$ cat src/rtl/divisor_saturado_if.sv
// Handshake and data bundle for the saturating sequential divider.
// The Residuo signal exists only when DIVISOR_RESIDUO_EN is defined.
interface divisor_saturado_if #(
  parameter int Width = 8
);
  logic                    Start;
  logic signed [Width-1:0] OperandoA;
  logic signed [Width-1:0] OperandoB;
  logic                    Busy;
  logic                    Done;
  logic signed [Width-1:0] Result;
  logic                    Error;
`ifdef DIVISOR_RESIDUO_EN
  logic signed [Width-1:0] Residuo;

  modport slave (
    input  Start, OperandoA, OperandoB,
    output Busy, Done, Result, Error, Residuo
  );
  modport master (
    output Start, OperandoA, OperandoB,
    input  Busy, Done, Result, Error, Residuo
  );
`else
  modport slave (
    input  Start, OperandoA, OperandoB,
    output Busy, Done, Result, Error
  );
  modport master (
    output Start, OperandoA, OperandoB,
    input  Busy, Done, Result, Error
  );
`endif
endinterface

$ cat src/rtl/divisor_saturado.sv
// Sequential signed restoring divider, one quotient bit per clock, with saturation and Error flag.
// Optional signed remainder output enabled by defining DIVISOR_RESIDUO_EN.
module divisor_saturado #(
  parameter int Width = 8
) (
  input  logic             Clk,
  input  logic             Rst_n,
  divisor_saturado_if.slave bus
);

  localparam int CW = $clog2(Width + 1);
  localparam logic [Width-1:0] MAX_VAL = {1'b0, {(Width-1){1'b1}}};
  localparam logic [Width-1:0] MIN_VAL = {1'b1, {(Width-1){1'b0}}};

  typedef enum logic [1:0] {IDLE, CALC, FIN} state_t;

  state_t           state_q, state_d;
  logic [CW-1:0]    cnt_q, cnt_d;
  logic [Width-1:0] rem_q, rem_d;
  logic [Width-1:0] quo_q, quo_d;
  logic [Width-1:0] mag_b_q, mag_b_d;
  logic             sign_a_q, sign_a_d;
  logic             sign_b_q, sign_b_d;
  logic             b_zero_q, b_zero_d;
  logic             busy_q, busy_d;
  logic             done_q, done_d;
  logic             error_q, error_d;
  logic [Width-1:0] result_q, result_d;
`ifdef DIVISOR_RESIDUO_EN
  logic [Width-1:0] op_a_q, op_a_d;
  logic [Width-1:0] residuo_q, residuo_d;
`endif

  logic [Width-1:0] mag_a_in, mag_b_in;
  logic [Width:0]   shifted, diff;
  logic             quo_neg;

  // |-2^(Width-1)| wraps to 2^(Width-1), which is still correct as an unsigned magnitude.
  assign mag_a_in = bus.OperandoA[Width-1] ? ('0 - $unsigned(bus.OperandoA)) : $unsigned(bus.OperandoA);
  assign mag_b_in = bus.OperandoB[Width-1] ? ('0 - $unsigned(bus.OperandoB)) : $unsigned(bus.OperandoB);

  assign shifted = {rem_q, quo_q[Width-1]};
  assign diff    = shifted - {1'b0, mag_b_q};
  assign quo_neg = sign_a_q ^ sign_b_q;

  always_comb begin
    state_d  = state_q;
    cnt_d    = cnt_q;
    rem_d    = rem_q;
    quo_d    = quo_q;
    mag_b_d  = mag_b_q;
    sign_a_d = sign_a_q;
    sign_b_d = sign_b_q;
    b_zero_d = b_zero_q;
    done_d   = 1'b0;
    error_d  = error_q;
    result_d = result_q;
`ifdef DIVISOR_RESIDUO_EN
    op_a_d    = op_a_q;
    residuo_d = residuo_q;
`endif

    case (state_q)
      IDLE, FIN: begin
        if (bus.Start) begin
          state_d  = CALC;
          cnt_d    = CW'(Width);
          rem_d    = '0;
          quo_d    = mag_a_in;
          mag_b_d  = mag_b_in;
          sign_a_d = bus.OperandoA[Width-1];
          sign_b_d = bus.OperandoB[Width-1];
          b_zero_d = (bus.OperandoB == '0);
`ifdef DIVISOR_RESIDUO_EN
          op_a_d   = $unsigned(bus.OperandoA);
`endif
        end else begin
          state_d = IDLE;
        end
      end

      CALC: begin
        if (cnt_q != '0) begin
          // The dividend register doubles as the quotient register: bits shift out the top, quotient bits in the bottom.
          cnt_d = cnt_q - CW'(1);
          quo_d = {quo_q[Width-2:0], ~diff[Width]};
          rem_d = diff[Width] ? shifted[Width-1:0] : diff[Width-1:0];
        end else begin
          state_d = FIN;
          done_d  = 1'b1;
          if (b_zero_q) begin
            result_d = sign_a_q ? MIN_VAL : MAX_VAL;
            error_d  = 1'b1;
          end else if (!quo_neg && quo_q[Width-1]) begin
            result_d = MAX_VAL;
            error_d  = 1'b1;
          end else begin
            result_d = quo_neg ? ('0 - quo_q) : quo_q;
            error_d  = 1'b0;
          end
`ifdef DIVISOR_RESIDUO_EN
          if (b_zero_q) begin
            residuo_d = op_a_q;
          end else begin
            residuo_d = sign_a_q ? ('0 - rem_q) : rem_q;
          end
`endif
        end
      end

      default: state_d = IDLE;
    endcase

    busy_d = (state_d == CALC);
  end

  always_ff @(posedge Clk or negedge Rst_n) begin
    if (!Rst_n) begin
      state_q   <= IDLE;
      cnt_q     <= '0;
      rem_q     <= '0;
      quo_q     <= '0;
      mag_b_q   <= '0;
      sign_a_q  <= 1'b0;
      sign_b_q  <= 1'b0;
      b_zero_q  <= 1'b0;
      busy_q    <= 1'b0;
      done_q    <= 1'b0;
      error_q   <= 1'b0;
      result_q  <= '0;
`ifdef DIVISOR_RESIDUO_EN
      op_a_q    <= '0;
      residuo_q <= '0;
`endif
    end else begin
      state_q   <= state_d;
      cnt_q     <= cnt_d;
      rem_q     <= rem_d;
      quo_q     <= quo_d;
      mag_b_q   <= mag_b_d;
      sign_a_q  <= sign_a_d;
      sign_b_q  <= sign_b_d;
      b_zero_q  <= b_zero_d;
      busy_q    <= busy_d;
      done_q    <= done_d;
      error_q   <= error_d;
      result_q  <= result_d;
`ifdef DIVISOR_RESIDUO_EN
      op_a_q    <= op_a_d;
      residuo_q <= residuo_d;
`endif
    end
  end

  assign bus.Busy   = busy_q;
  assign bus.Done   = done_q;
  assign bus.Result = $signed(result_q);
  assign bus.Error  = error_q;
`ifdef DIVISOR_RESIDUO_EN
  assign bus.Residuo = $signed(residuo_q);
`endif

endmodule

$ cat src/flat_wrapper.sv
// flat-port wrapper written by rule: the top's interface ports become plain ports
module divisor_saturado_flat 
#(
  parameter int Width = 8
)
  (Clk, Rst_n, bus_Start, bus_OperandoA, bus_OperandoB, bus_Busy, bus_Done, bus_Result, bus_Error);
  divisor_saturado_if #(.Width(Width)) bus_i ();
  input  logic Clk;
  input  logic Rst_n;
  input wire logic [$bits(bus_i.Start)-1:0] bus_Start;
  input wire logic [$bits(bus_i.OperandoA)-1:0] bus_OperandoA;
  input wire logic [$bits(bus_i.OperandoB)-1:0] bus_OperandoB;
  output wire logic [$bits(bus_i.Busy)-1:0] bus_Busy;
  output wire logic [$bits(bus_i.Done)-1:0] bus_Done;
  output wire logic [$bits(bus_i.Result)-1:0] bus_Result;
  output wire logic [$bits(bus_i.Error)-1:0] bus_Error;
  assign bus_i.Start = bus_Start;
  assign bus_i.OperandoA = bus_OperandoA;
  assign bus_i.OperandoB = bus_OperandoB;
  assign bus_Busy = bus_i.Busy;
  assign bus_Done = bus_i.Done;
  assign bus_Result = bus_i.Result;
  assign bus_Error = bus_i.Error;
  divisor_saturado #(.Width(Width)) u_core (.Clk(Clk), .Rst_n(Rst_n), .bus(bus_i));
endmodule
$ cat config.mk
export PLATFORM = ihp-sg13g2
export DESIGN_NAME = divisor_saturado_flat
export DESIGN_NICKNAME = d
export VERILOG_FILES = /design/src/rtl/divisor_saturado_if.sv /design/src/rtl/divisor_saturado.sv /design/src/flat_wrapper.sv
export SDC_FILE = /design/constraint.sdc
export NUM_CORES = 1
export LEC_CHECK = 0
export ABC_CLOCK_PERIOD_IN_PS = 2300
export BUFFER_PORTS_ARGS = -buffer_cell sg13g2_buf_2
export CORE_MARGIN = 17
export CORE_UTILIZATION = 50
export CTS_CLUSTER_DIAMETER = 80
export DETAILED_ROUTE_END_ITERATION = 16
export GPL_TIMING_DRIVEN = 0
export PLACE_DENSITY_LB_ADDON = 0.25
export SKIP_LAST_GASP = 1
export SYNTH_ARGS = -nofsm -noshare
export SYNTH_HDL_FRONTEND = slang
export SYNTH_SLANG_ARGS = --single-unit
$ cat constraint.sdc
create_clock -name Clk -period 2.3 [get_ports Clk]
set_input_delay 0.23 -clock Clk [delete_from_list [all_inputs] [get_ports Clk]]
set_output_delay 0.23 -clock Clk [all_outputs]
set_load 0.005 [all_outputs]
==> flow_summary.json, run 1 <==
{
  "status": "completed",
  "std_cell_rows": 26,
  "htreeDepth": 3,
  "taps": 0,
  "multi_input_area_sq_um": 2870,
  "finalNetCount": 453,
  "yosys-top-cells-area": "dfrbpq_1 39%, o21ai_1 7.7%, nand2_1 4.4%, nor2b_1 3.9%, xnor2_1 3.8%",
  "fill_cells": 566,
  "wl_per_cell_um": 24.4,
  "drt_iter0_markers": 285,
  "stdcell_area_sq_um": 5910,
  "r2r_setup_slack_ps": 330,
  "grt_max_degree": 9,
  "synth_area_sq_um": 5290,
  "fmax_mhz": 507,
  "endpoint_kind": "flip-flop",
  "grt_pass1_wl_mm": 17.6,
  "drcViolationCount": 0,
  "synth_nets": 387,
  "cts.sinks": 42,
  "critPathLaunchType": "flip-flop",
  "setup_tns_ps": 0,
  "ys_dominant_reg_cell": "dfrbpq_1",
  "finClkSkew_ps": 6.55,
  "vias_per_cell": 6.54,
  "drv_cap": 0,
  "diodes": 0,
  "cts_resized": 0,
  "vias": 2865,
  "grt_pass1_vias": 2899,
  "drv_fanout": 0,
  "avgSynthCellArea_sq_um": 14.4,
  "max-vdd-ir-drop_uv": 7210,
  "grt_use_total": 0.0806,
  "cp_data_arrival_time_ps": 2060,
  "r2r-start": "u_core.rem_q[0]",
  "yosys_warnings": 1,
  "cts-root-buf": "buf_4",
  "dpl_cell_area_sq_um": 5750,
  "synth_top_area_frac": 0.389,
  "grt_overflow": 0,
  "post-route-util": 0.588,
  "cts_setup_buffers": 0,
  "clockBufferDepth": 2,
  "r2r_end": "u_core.rem_q[5]",
  "io_buffers": 29,
  "hold_class": "primary input to asynchronous set/reset pin",
  "place_congestion": 0.479,
  "maxSlewHeadroom": 0.870,
  "reg2reg_depth": 12,
  "leakage_uw": 0.285,
  "area_growth_pct": 11.6,
  "period_needed_ps": 1970,
  "io_pins": 30,
  "min_period_over_period": 0.858,
  "tightest_slew_ps": 325,
  "crit_required_ps": 2390,
  "rsz0062_at_grt": "no",
  "core_sq_um": 10000,
  "seq_area_sq_um": 2060,
  "ys_types": 29,
  "criticalPathCategory": "flip-flop to flip-flop",
  "antenna_found_initial": 0,
  "die_y_um": 137,
  "power_density_nw_per_um2": 699,
  "start_util": 0.527,
  "cts_hold_buf": 0,
  "drt-pass1-iter-count": 4,
  "cts_tree": "done",
  "clk_pin_slew_ps": 50,
  "die_width_um": 137,
  "synth_seq_area_share": 0.389,
  "ys_seq_elements": 42,
  "cts_buffers": 9,
  "maxSlewViolCount": 0,
  "yosys.area.top_type": "dfrbpq_1",
  "dp_hpwl_mm": 8.36,
  "setup_viol": 0,
  "totalWireLength_mm": 10.7,
  "postSynthCellCount": 368,
  "layout-drive-gt1-share": 0.110,
  "finalHoldViolCount": 0,
  "clock_latency_ps": 230,
  "critPathMaxFanout": 8,
  "ant_nets": 0,
  "die_area_sq_um": 18700
}
-- registers in the layout (all words and copies together) (netlist names) --
signal / cells
u_core.mag_b_q: 8
u_core.b_zero_q: 1
u_core.cnt_q: 4
u_core.quo_q: 8
u_core.bus.Result: 8
u_core.rem_q: 8
u_core.sign_a_q: 1
u_core.sign_b_q: 1
u_core.bus.Done: 1
u_core.bus.Busy: 1
u_core.bus.Error: 1
-- worst max-delay path, cell delays in order (launching register included) --
cell,delay (ps)
dfrbpq_1,190
buf_8,70
buf_1,150
nor2b_1,80
a221oi_1,190
nand4_1,160
buf_4,130
a221oi_1,220
nand2b_1,140
buf_8,80
buf_1,170
or4_1,150
nand4_1,100
-- cell usage in the layout, fill, tap and decap left out, types with 11 or more instances in the layout --
| cell type | count |
|---|---|
| nand4_1 | 14 |
| a21oi_1 | 22 |
| a221oi_1 | 11 |
| buf_2 | 29 |
| buf_1 | 39 |
| inv_1 | 23 |
| nor3_1 | 13 |
| nor2b_1 | 23 |
| nand3_1 | 13 |
| xnor2_1 | 14 |
| nand2_1 | 32 |
| dfrbpq_1 | 42 |
| and2_1 | 14 |
| nor2_1 | 24 |
| o21ai_1 | 45 |
-- final cells by class --
type	count	share of cell area
Buffer	21	0.0464
Multi-Input combinational cell	288	0.486
Timing Repair Buffer	55	0.0765
Sequential cell	42	0.348
Clock inverter	6	0.00553
Inverter	17	0.0157
Clock buffer	9	0.0221
-- synth_stat cells (4+ instances only) --
library cell / number
nand4_1: 14
a221oi_1: 11
a21o_1: 8
xnor2_1: 14
a21oi_1: 22
nand3_1: 13
nor2b_1: 23
buf_1: 13
nand2_1: 32
inv_1: 17
or3_1: 4
nor4_1: 4
xor2_1: 5
a22oi_1: 10
nor2_1: 24
nand3b_1: 4
nand2b_1: 9
mux2_1: 6
nor3_1: 13
dfrbpq_1: 42
o21ai_1: 45
buf_8: 7
or2_1: 6
and2_1: 14
-- metal layers --
layer   wire length (um)  global-route usage
Metal2              5220               0.196
Metal3              5060               0.133
Metal4               405             0.00147
Metal5                29                   0
-- power by group --
part / total (uW) / switching (uW) / internal, uW
clock: 328 / 176 / 152
sequential: 1700 / 219 / 1480
combinational: 2110 / 1140 / 969
total: 4130 / 1530 / 2600
-- kinds of logic (layout without fill, tap and decap cells) --
group	after synthesis	count (layout)	share of synthesized area
AOI/OAI and AO/OA	96	96	0.185
muxes	6	6	0.0206
xor gates and xnor gates	19	19	0.0521
buffers and inverters	38	108	0.0692
and+or+nand+nor	167	167	0.285
DFF	42	42	0.389
-- stage by stage --
step	hold slack, ps	std cells	power, uW	setup slack, ps
after floorplan	270	368	3190	893
after global placement	273	397	3630	725
after detailed placement	276	423	3780	372
after CTS	181	438	4110	330
after global routing	165	438	4430	192
final	190	438	4130	327
-- worst max path at each step --
stage | depth (start not counted) | startpoint | end
after floorplan | 10 | u_core.quo_q[7] | u_core.rem_q[5]
after global placement | 10 | u_core.quo_q[7] | u_core.rem_q[5]
after detailed placement | 12 | u_core.rem_q[0] | u_core.rem_q[5]
after CTS | 12 | u_core.rem_q[0] | u_core.rem_q[5]
after global routing | 12 | u_core.rem_q[0] | u_core.rem_q[5]
final | 12 | u_core.rem_q[0] | u_core.rem_q[5]
Note: power is estimated with default switching activity, not from simulation.
==> run 2: changes to the inputs <==
--- a/config.mk
+++ b/config.mk
@@ -12,6 +12,7 @@
 export CTS_CLUSTER_DIAMETER = 80
 export DETAILED_ROUTE_END_ITERATION = 16
 export GPL_TIMING_DRIVEN = 0
+export MAX_ROUTING_LAYER = Metal4
 export PLACE_DENSITY_LB_ADDON = 0.25
 export SKIP_LAST_GASP = 1
 export SYNTH_ARGS = -nofsm -noshare
==> run 2 against run 1 <==
Final area did not move. Worst setup slack got worse by 6.9 ps. Critical endpoint unchanged. Clock-buffer cell count did not move. Via count is 0.70% lower.
==> flow_summary.json, run 2 (synthesized netlist as in run 1, its figures left out) <==
{
  "rsz0062_at_grt": "no",
  "final_cell_mix": "45 x o21ai_1, 42 x dfrbpq_1, 39 x buf_1, 32 x nand2_1, 29 x buf_2",
  "diodes": 0,
  "tightest_slew_ps": 292,
  "period_needed_ps": 1980,
  "taps": 0,
  "power_density_nw_per_um2": 699,
  "maxSlewHeadroom": 0.884,
  "critPathMaxFanout": 8,
  "area_growth_pct": 11.6,
  "drt-pass1-iter-count": 4,
  "layout-drive-gt1-share": 0.110,
  "timing.final.ws_setup_ps": 320,
  "grt_use_total": 0.112,
  "antenna_found_initial": 0,
  "fmax_mhz": 505,
  "finalNetCount": 453,
  "die_area_sq_um": 18700,
  "cts_hold_buf": 0,
  "clk_pin_slew_ps": 50,
  "post-place-ws_ps": 372,
  "cts.sinks": 42,
  "io_buffers": 29,
  "cts-root-buf": "buf_4",
  "drv_cap": 0,
  "core_sq_um": 10000,
  "grt_overflow": 0,
  "dp_hpwl_mm": 8.36,
  "final_common_cell": "o21ai_1",
  "place_congestion": 0.591,
  "cts_setup_buffers": 0,
  "totalWireLength_mm": 10.7,
  "cts_tree": "done",
  "cts_buffers": 9,
  "start_util": 0.527,
  "die_width_um": 137,
  "grt_max_degree": 9,
  "drt_iter0_markers": 290,
  "die_y_um": 137,
  "endpoint_kind": "flip-flop",
  "io_pins": 30,
  "vias_per_cell": 6.50,
  "finalHoldViolCount": 0,
  "vias": 2845,
  "min_period_over_period": 0.861,
  "maxSlewViolCount": 0,
  "critPathLaunchType": "flip-flop",
  "setup_tns_ps": 0,
  "clockBufferDepth": 2,
  "std_cell_rows": 26,
  "setup_viol": 0,
  "cts_resized": 0,
  "cp_data_arrival_time_ps": 2070,
  "grt_pass1_vias": 2923,
  "grt_pass1_wl_mm": 17.6,
  "ant_nets": 0,
  "leakage_uw": 0.285,
  "drcViolationCount": 0,
  "criticalPathCategory": "flip-flop to flip-flop",
  "status": "completed",
  "drv_fanout": 0,
  "clock_latency_ps": 230,
  "finClkSkew_ps": 5.76,
  "crit_required_ps": 2390,
  "max-vdd-ir-drop_uv": 7450,
  "wl_per_cell_um": 24.5,
  "htreeDepth": 3,
  "hold_class": "primary input to asynchronous set/reset pin"
}
## run 2: report_power, final
part	switching [uW]	internal, uW	total, uW
clock	177	152	328
combinational	1140	969	2100
sequential	218	1480	1700
## run 2: worst paths after layout
check | start | endpoint | slack [ps] | cells after the start
worst max register to register | u_core.rem_q[0] | u_core.rem_q[5] | 320 | 12
worst min-delay path | Rst_n | u_core.rem_q[3] | 190 | 1
worst max-delay path | u_core.rem_q[0] | u_core.rem_q[5] | 320 | 12
min in group Clk | bus_OperandoB[7] | u_core.sign_b_q | 210 | 2
worst min register to register | u_core.bus.Result[1] | u_core.bus.Result[1] | 290 | 2
max in group asynchronous | Rst_n | u_core.bus.Busy | 1330 | 4
## run 2: routing by layer
metal / wire, um / part of all wire / track usage / vias to the layer above
Metal3: 5070 / 0.47 / 0.133 / 69
Metal5: 0 / 0 / - / -
Metal4: 435 / 0.041 / 0.00147 / 0
Metal1: - / - / - / 1471
Metal2: 5220 / 0.49 / 0.195 / 1305
## run 2: layout make-up
cell class	count	area, sq um
Clock buffer	9	131
Multi-Input combinational cell	288	2870
Fill cell	566	4140
Timing Repair Buffer	55	452
Sequential cell	42	2060
Clock inverter	6	32.7
Buffer	21	274
Inverter	17	92.5
## run 2: metrics by stage
step / power, uW / util / std cells / hold slack [ps] / instance area [sq um]
after detailed placement: 3780 / 0.572 / 423 / 276 / 5750
final: 4130 / 0.588 / 438 / 193 / 5910
after floorplan: 3190 / - / 368 / 270 / 5290
after global routing: 4430 / 0.588 / 438 / 167 / 5910
after global placement: 3630 / 0.553 / 397 / 273 / 5560
after CTS: 4110 / 0.588 / 438 / 181 / 5910
## run 2: critical path, cell delays in order, from the launching register on
cell	delay, ps
dfrbpq_1	190
buf_8	70
buf_1	150
nor2b_1	80
a221oi_1	190
nand4_1	160
buf_4	130
a221oi_1	220
nand2b_1	140
buf_8	80
buf_1	180
or4_1	150
nand4_1	100
==> run 3: changes to the inputs <==
--- a/config.mk
+++ b/config.mk
@@ -5,7 +5,7 @@
 export SDC_FILE = /design/constraint.sdc
 export NUM_CORES = 1
 export LEC_CHECK = 0
-export ABC_CLOCK_PERIOD_IN_PS = 2300
+export ABC_CLOCK_PERIOD_IN_PS = 2100
 export BUFFER_PORTS_ARGS = -buffer_cell sg13g2_buf_2
 export CORE_MARGIN = 17
 export CORE_UTILIZATION = 50
==> constraint.sdc (replaced) <==
create_clock -name Clk -period 2.1 [get_ports Clk]
set_input_delay 0.21 -clock Clk [delete_from_list [all_inputs] [get_ports Clk]]
set_output_delay 0.21 -clock Clk [all_outputs]
set_load 0.005 [all_outputs]
==> run 3 against run 2 <==
Sequential share of layout area hardly changed. Sequential power is 9% higher. Global-route usage stayed put. Wire length is 0.16% lower. Clock-buffer cell count stayed put. Fmax is 3.1% higher. Register-to-register slack worse by 140 ps. Clock skew hardly changed. Cell count stayed put. Clock power is 9.5% higher. Core utilization hardly changed. Final area hardly changed. Critical path type unchanged. Largest cell class unchanged. Highest routed layer unchanged.
==> flow_summary.json, run 3 (synthesized netlist as in run 1, its figures left out) <==
{
  "status": "completed",
  "taps": 0,
  "crit_top_cell": "nand4_1",
  "vias_per_cell": 6.57,
  "power_density_nw_per_um2": 766,
  "path_cells": "buf_8 -> buf_1 -> nor2b_1 -> a221oi_1 -> nand4_1 -> buf_4 -> nand4_1 -> nand4_1 -> buf_8 -> buf_1 -> o21ai_1 -> nand4_1",
  "fill_cells": 567,
  "max-vdd-ir-drop_uv": 8110,
  "cts_setup_buffers": 0,
  "start_util": 0.527,
  "pwr-share-comb": 0.509,
  "final_common_cell": "o21ai_1",
  "hold_class": "primary input to asynchronous set/reset pin",
  "critPathLaunchType": "flip-flop",
  "io_buffers": 29,
  "cts_buffers": 9,
  "post-route-util": 0.588,
  "layout-drive-gt1-share": 0.112,
  "setup_viol": 0,
  "grt_overflow": 0,
  "crit_path_end": "u_core.rem_q[5]",
  "crit_required_ps": 2190,
  "max_stage_delay_ps": 190,
  "reg2reg_depth": 12,
  "diodes": 0,
  "period_needed_ps": 1920,
  "cts-root-buf": "buf_4",
  "drt-pass1-iter-count": 4,
  "rsz0062_at_grt": "no",
  "slowest_stage": "dfrbpq_1",
  "clk_pin_slew_ps": 50,
  "clock_latency_ps": 230,
  "ant_nets": 0,
  "r2r-start": "u_core.rem_q[0]",
  "drt_iter0_markers": 290,
  "finalHoldViolCount": 0,
  "drv_cap": 0,
  "p_total_uw": 4530,
  "dp_hpwl_mm": 8.36,
  "maxSlewHeadroom": 0.881,
  "cp_data_arrival_time_ps": 2010,
  "r2r_end": "u_core.rem_q[5]",
  "finalNetCount": 453,
  "htreeDepth": 3,
  "r2r_setup_slack_ps": 180,
  "seqPwrFrac": 0.411,
  "totalWireLength_mm": 10.7,
  "die_area_sq_um": 18700,
  "tightest_slew_ps": 298,
  "area_growth_pct": 11.7,
  "criticalPathCategory": "flip-flop to flip-flop",
  "die_width_um": 137,
  "grt_use_total": 0.112,
  "power.net_switching_uw": 1680,
  "swShare": 0.370,
  "critPathMaxFanout": 8,
  "wl_per_cell_um": 24.5,
  "finClkSkew_ps": 5.66,
  "cts_tree": "done",
  "die_y_um": 137,
  "drcViolationCount": 0,
  "std_cell_rows": 26,
  "leakage_uw": 0.285,
  "cts.sinks": 42,
  "final_cell_mix": "45 x o21ai_1, 42 x dfrbpq_1, 38 x buf_1, 32 x nand2_1, 30 x buf_2",
  "min_period_over_period": 0.915,
  "place_congestion": 0.591,
  "antenna_found_initial": 0,
  "p_clk_frac": 0.079,
  "grt_pass1_wl_mm": 17.6,
  "crit_start": "u_core.rem_q[0]",
  "maxSlewViolCount": 0,
  "vias": 2878,
  "grt_pass1_vias": 2923,
  "endpoint_kind": "flip-flop",
  "core_sq_um": 10000,
  "io_pins": 30,
  "fmax_mhz": 521,
  "p_int_uw": 2850,
  "drv_fanout": 0,
  "setup_tns_ps": 0,
  "clockBufferDepth": 2,
  "grt_max_degree": 9
}
==> run 3: cell types whose count changed in the layout (fill, tap and decap cells not counted) <==
cell and change:
buf_1 -1, buf_2 +1
==> run 3: final cells by class <==
class	count	area [sq um]	share of cell area
clock buffers	9	131	0.0221
repair buffers	55	454	0.0767
plain buffers	21	274	0.0463
inverters	17	92.5	0.0157
clock inverters	6	32.7	0.00552
multi-input cells	288	2870	0.486
flip-flops and latches	42	2060	0.348
==> run 3: worst max-delay path: cells and delay by family (launching register included) <==
kind | cells | cell delay (ps)
simple gates | 5 | 630
flops | 1 | 190
buf+inv | 5 | 630
compound gates | 2 | 340
==> run 3: power by group through the flow <==
stage          logic [uW]  clock network [uW]  registers, uW
2_1_floorplan        1680                   0           1810
3_3_place_gp         2120                   0           1860
3_5_place_dp         2270                   0           1870
4_1_cts              2280                 363           1860
5_1_grt              2560                 394           1900
6_report             2310                 359           1860
==> run 3: repair_timing <==
item / 4_1_cts / 5_1_grt
setup endpoints to repair: 0 / 1
hold buffers: 0 / 0
gates resized for setup: 0 / 1
==> run 3: per-layer routing <==
metal | wire, um | part of all wire | up-vias | global-route usage
Metal1 | - | - | 1470 | -
Metal2 | 5150 | 0.48 | 1325 | 0.195
Metal3 | 5070 | 0.47 | 83 | 0.133
Metal4 | 489 | 0.046 | 0 | 0.00147
Metal5 | 0 | 0 | - | -
==> run 3: worst min-delay path by stage <==
| stage | slack, ps | startpoint | to |
|---|---|---|---|
| 2_1_floorplan | 270 | u_core.bus.Result[1] | u_core.bus.Result[1] |
| 3_3_place_gp | 270 | u_core.bus.Error | u_core.bus.Error |
| 3_5_place_dp | 280 | u_core.bus.Error | u_core.bus.Error |
| 4_1_cts | 160 | Rst_n | u_core.rem_q[3] |
| 5_1_grt | 150 | Rst_n | u_core.rem_q[3] |
| 6_report | 170 | Rst_n | u_core.rem_q[3] |
==> run 3: through the flow <==
step,instances,setup WS [ps],cell area (sq um),hold WS [ps]
CTS,438,130,5910,161
global placement,397,525,5560,273
floorplan,368,693,5290,270
global route,438,54.1,5910,147
finish,438,179,5910,174
detailed placement,423,172,5750,276
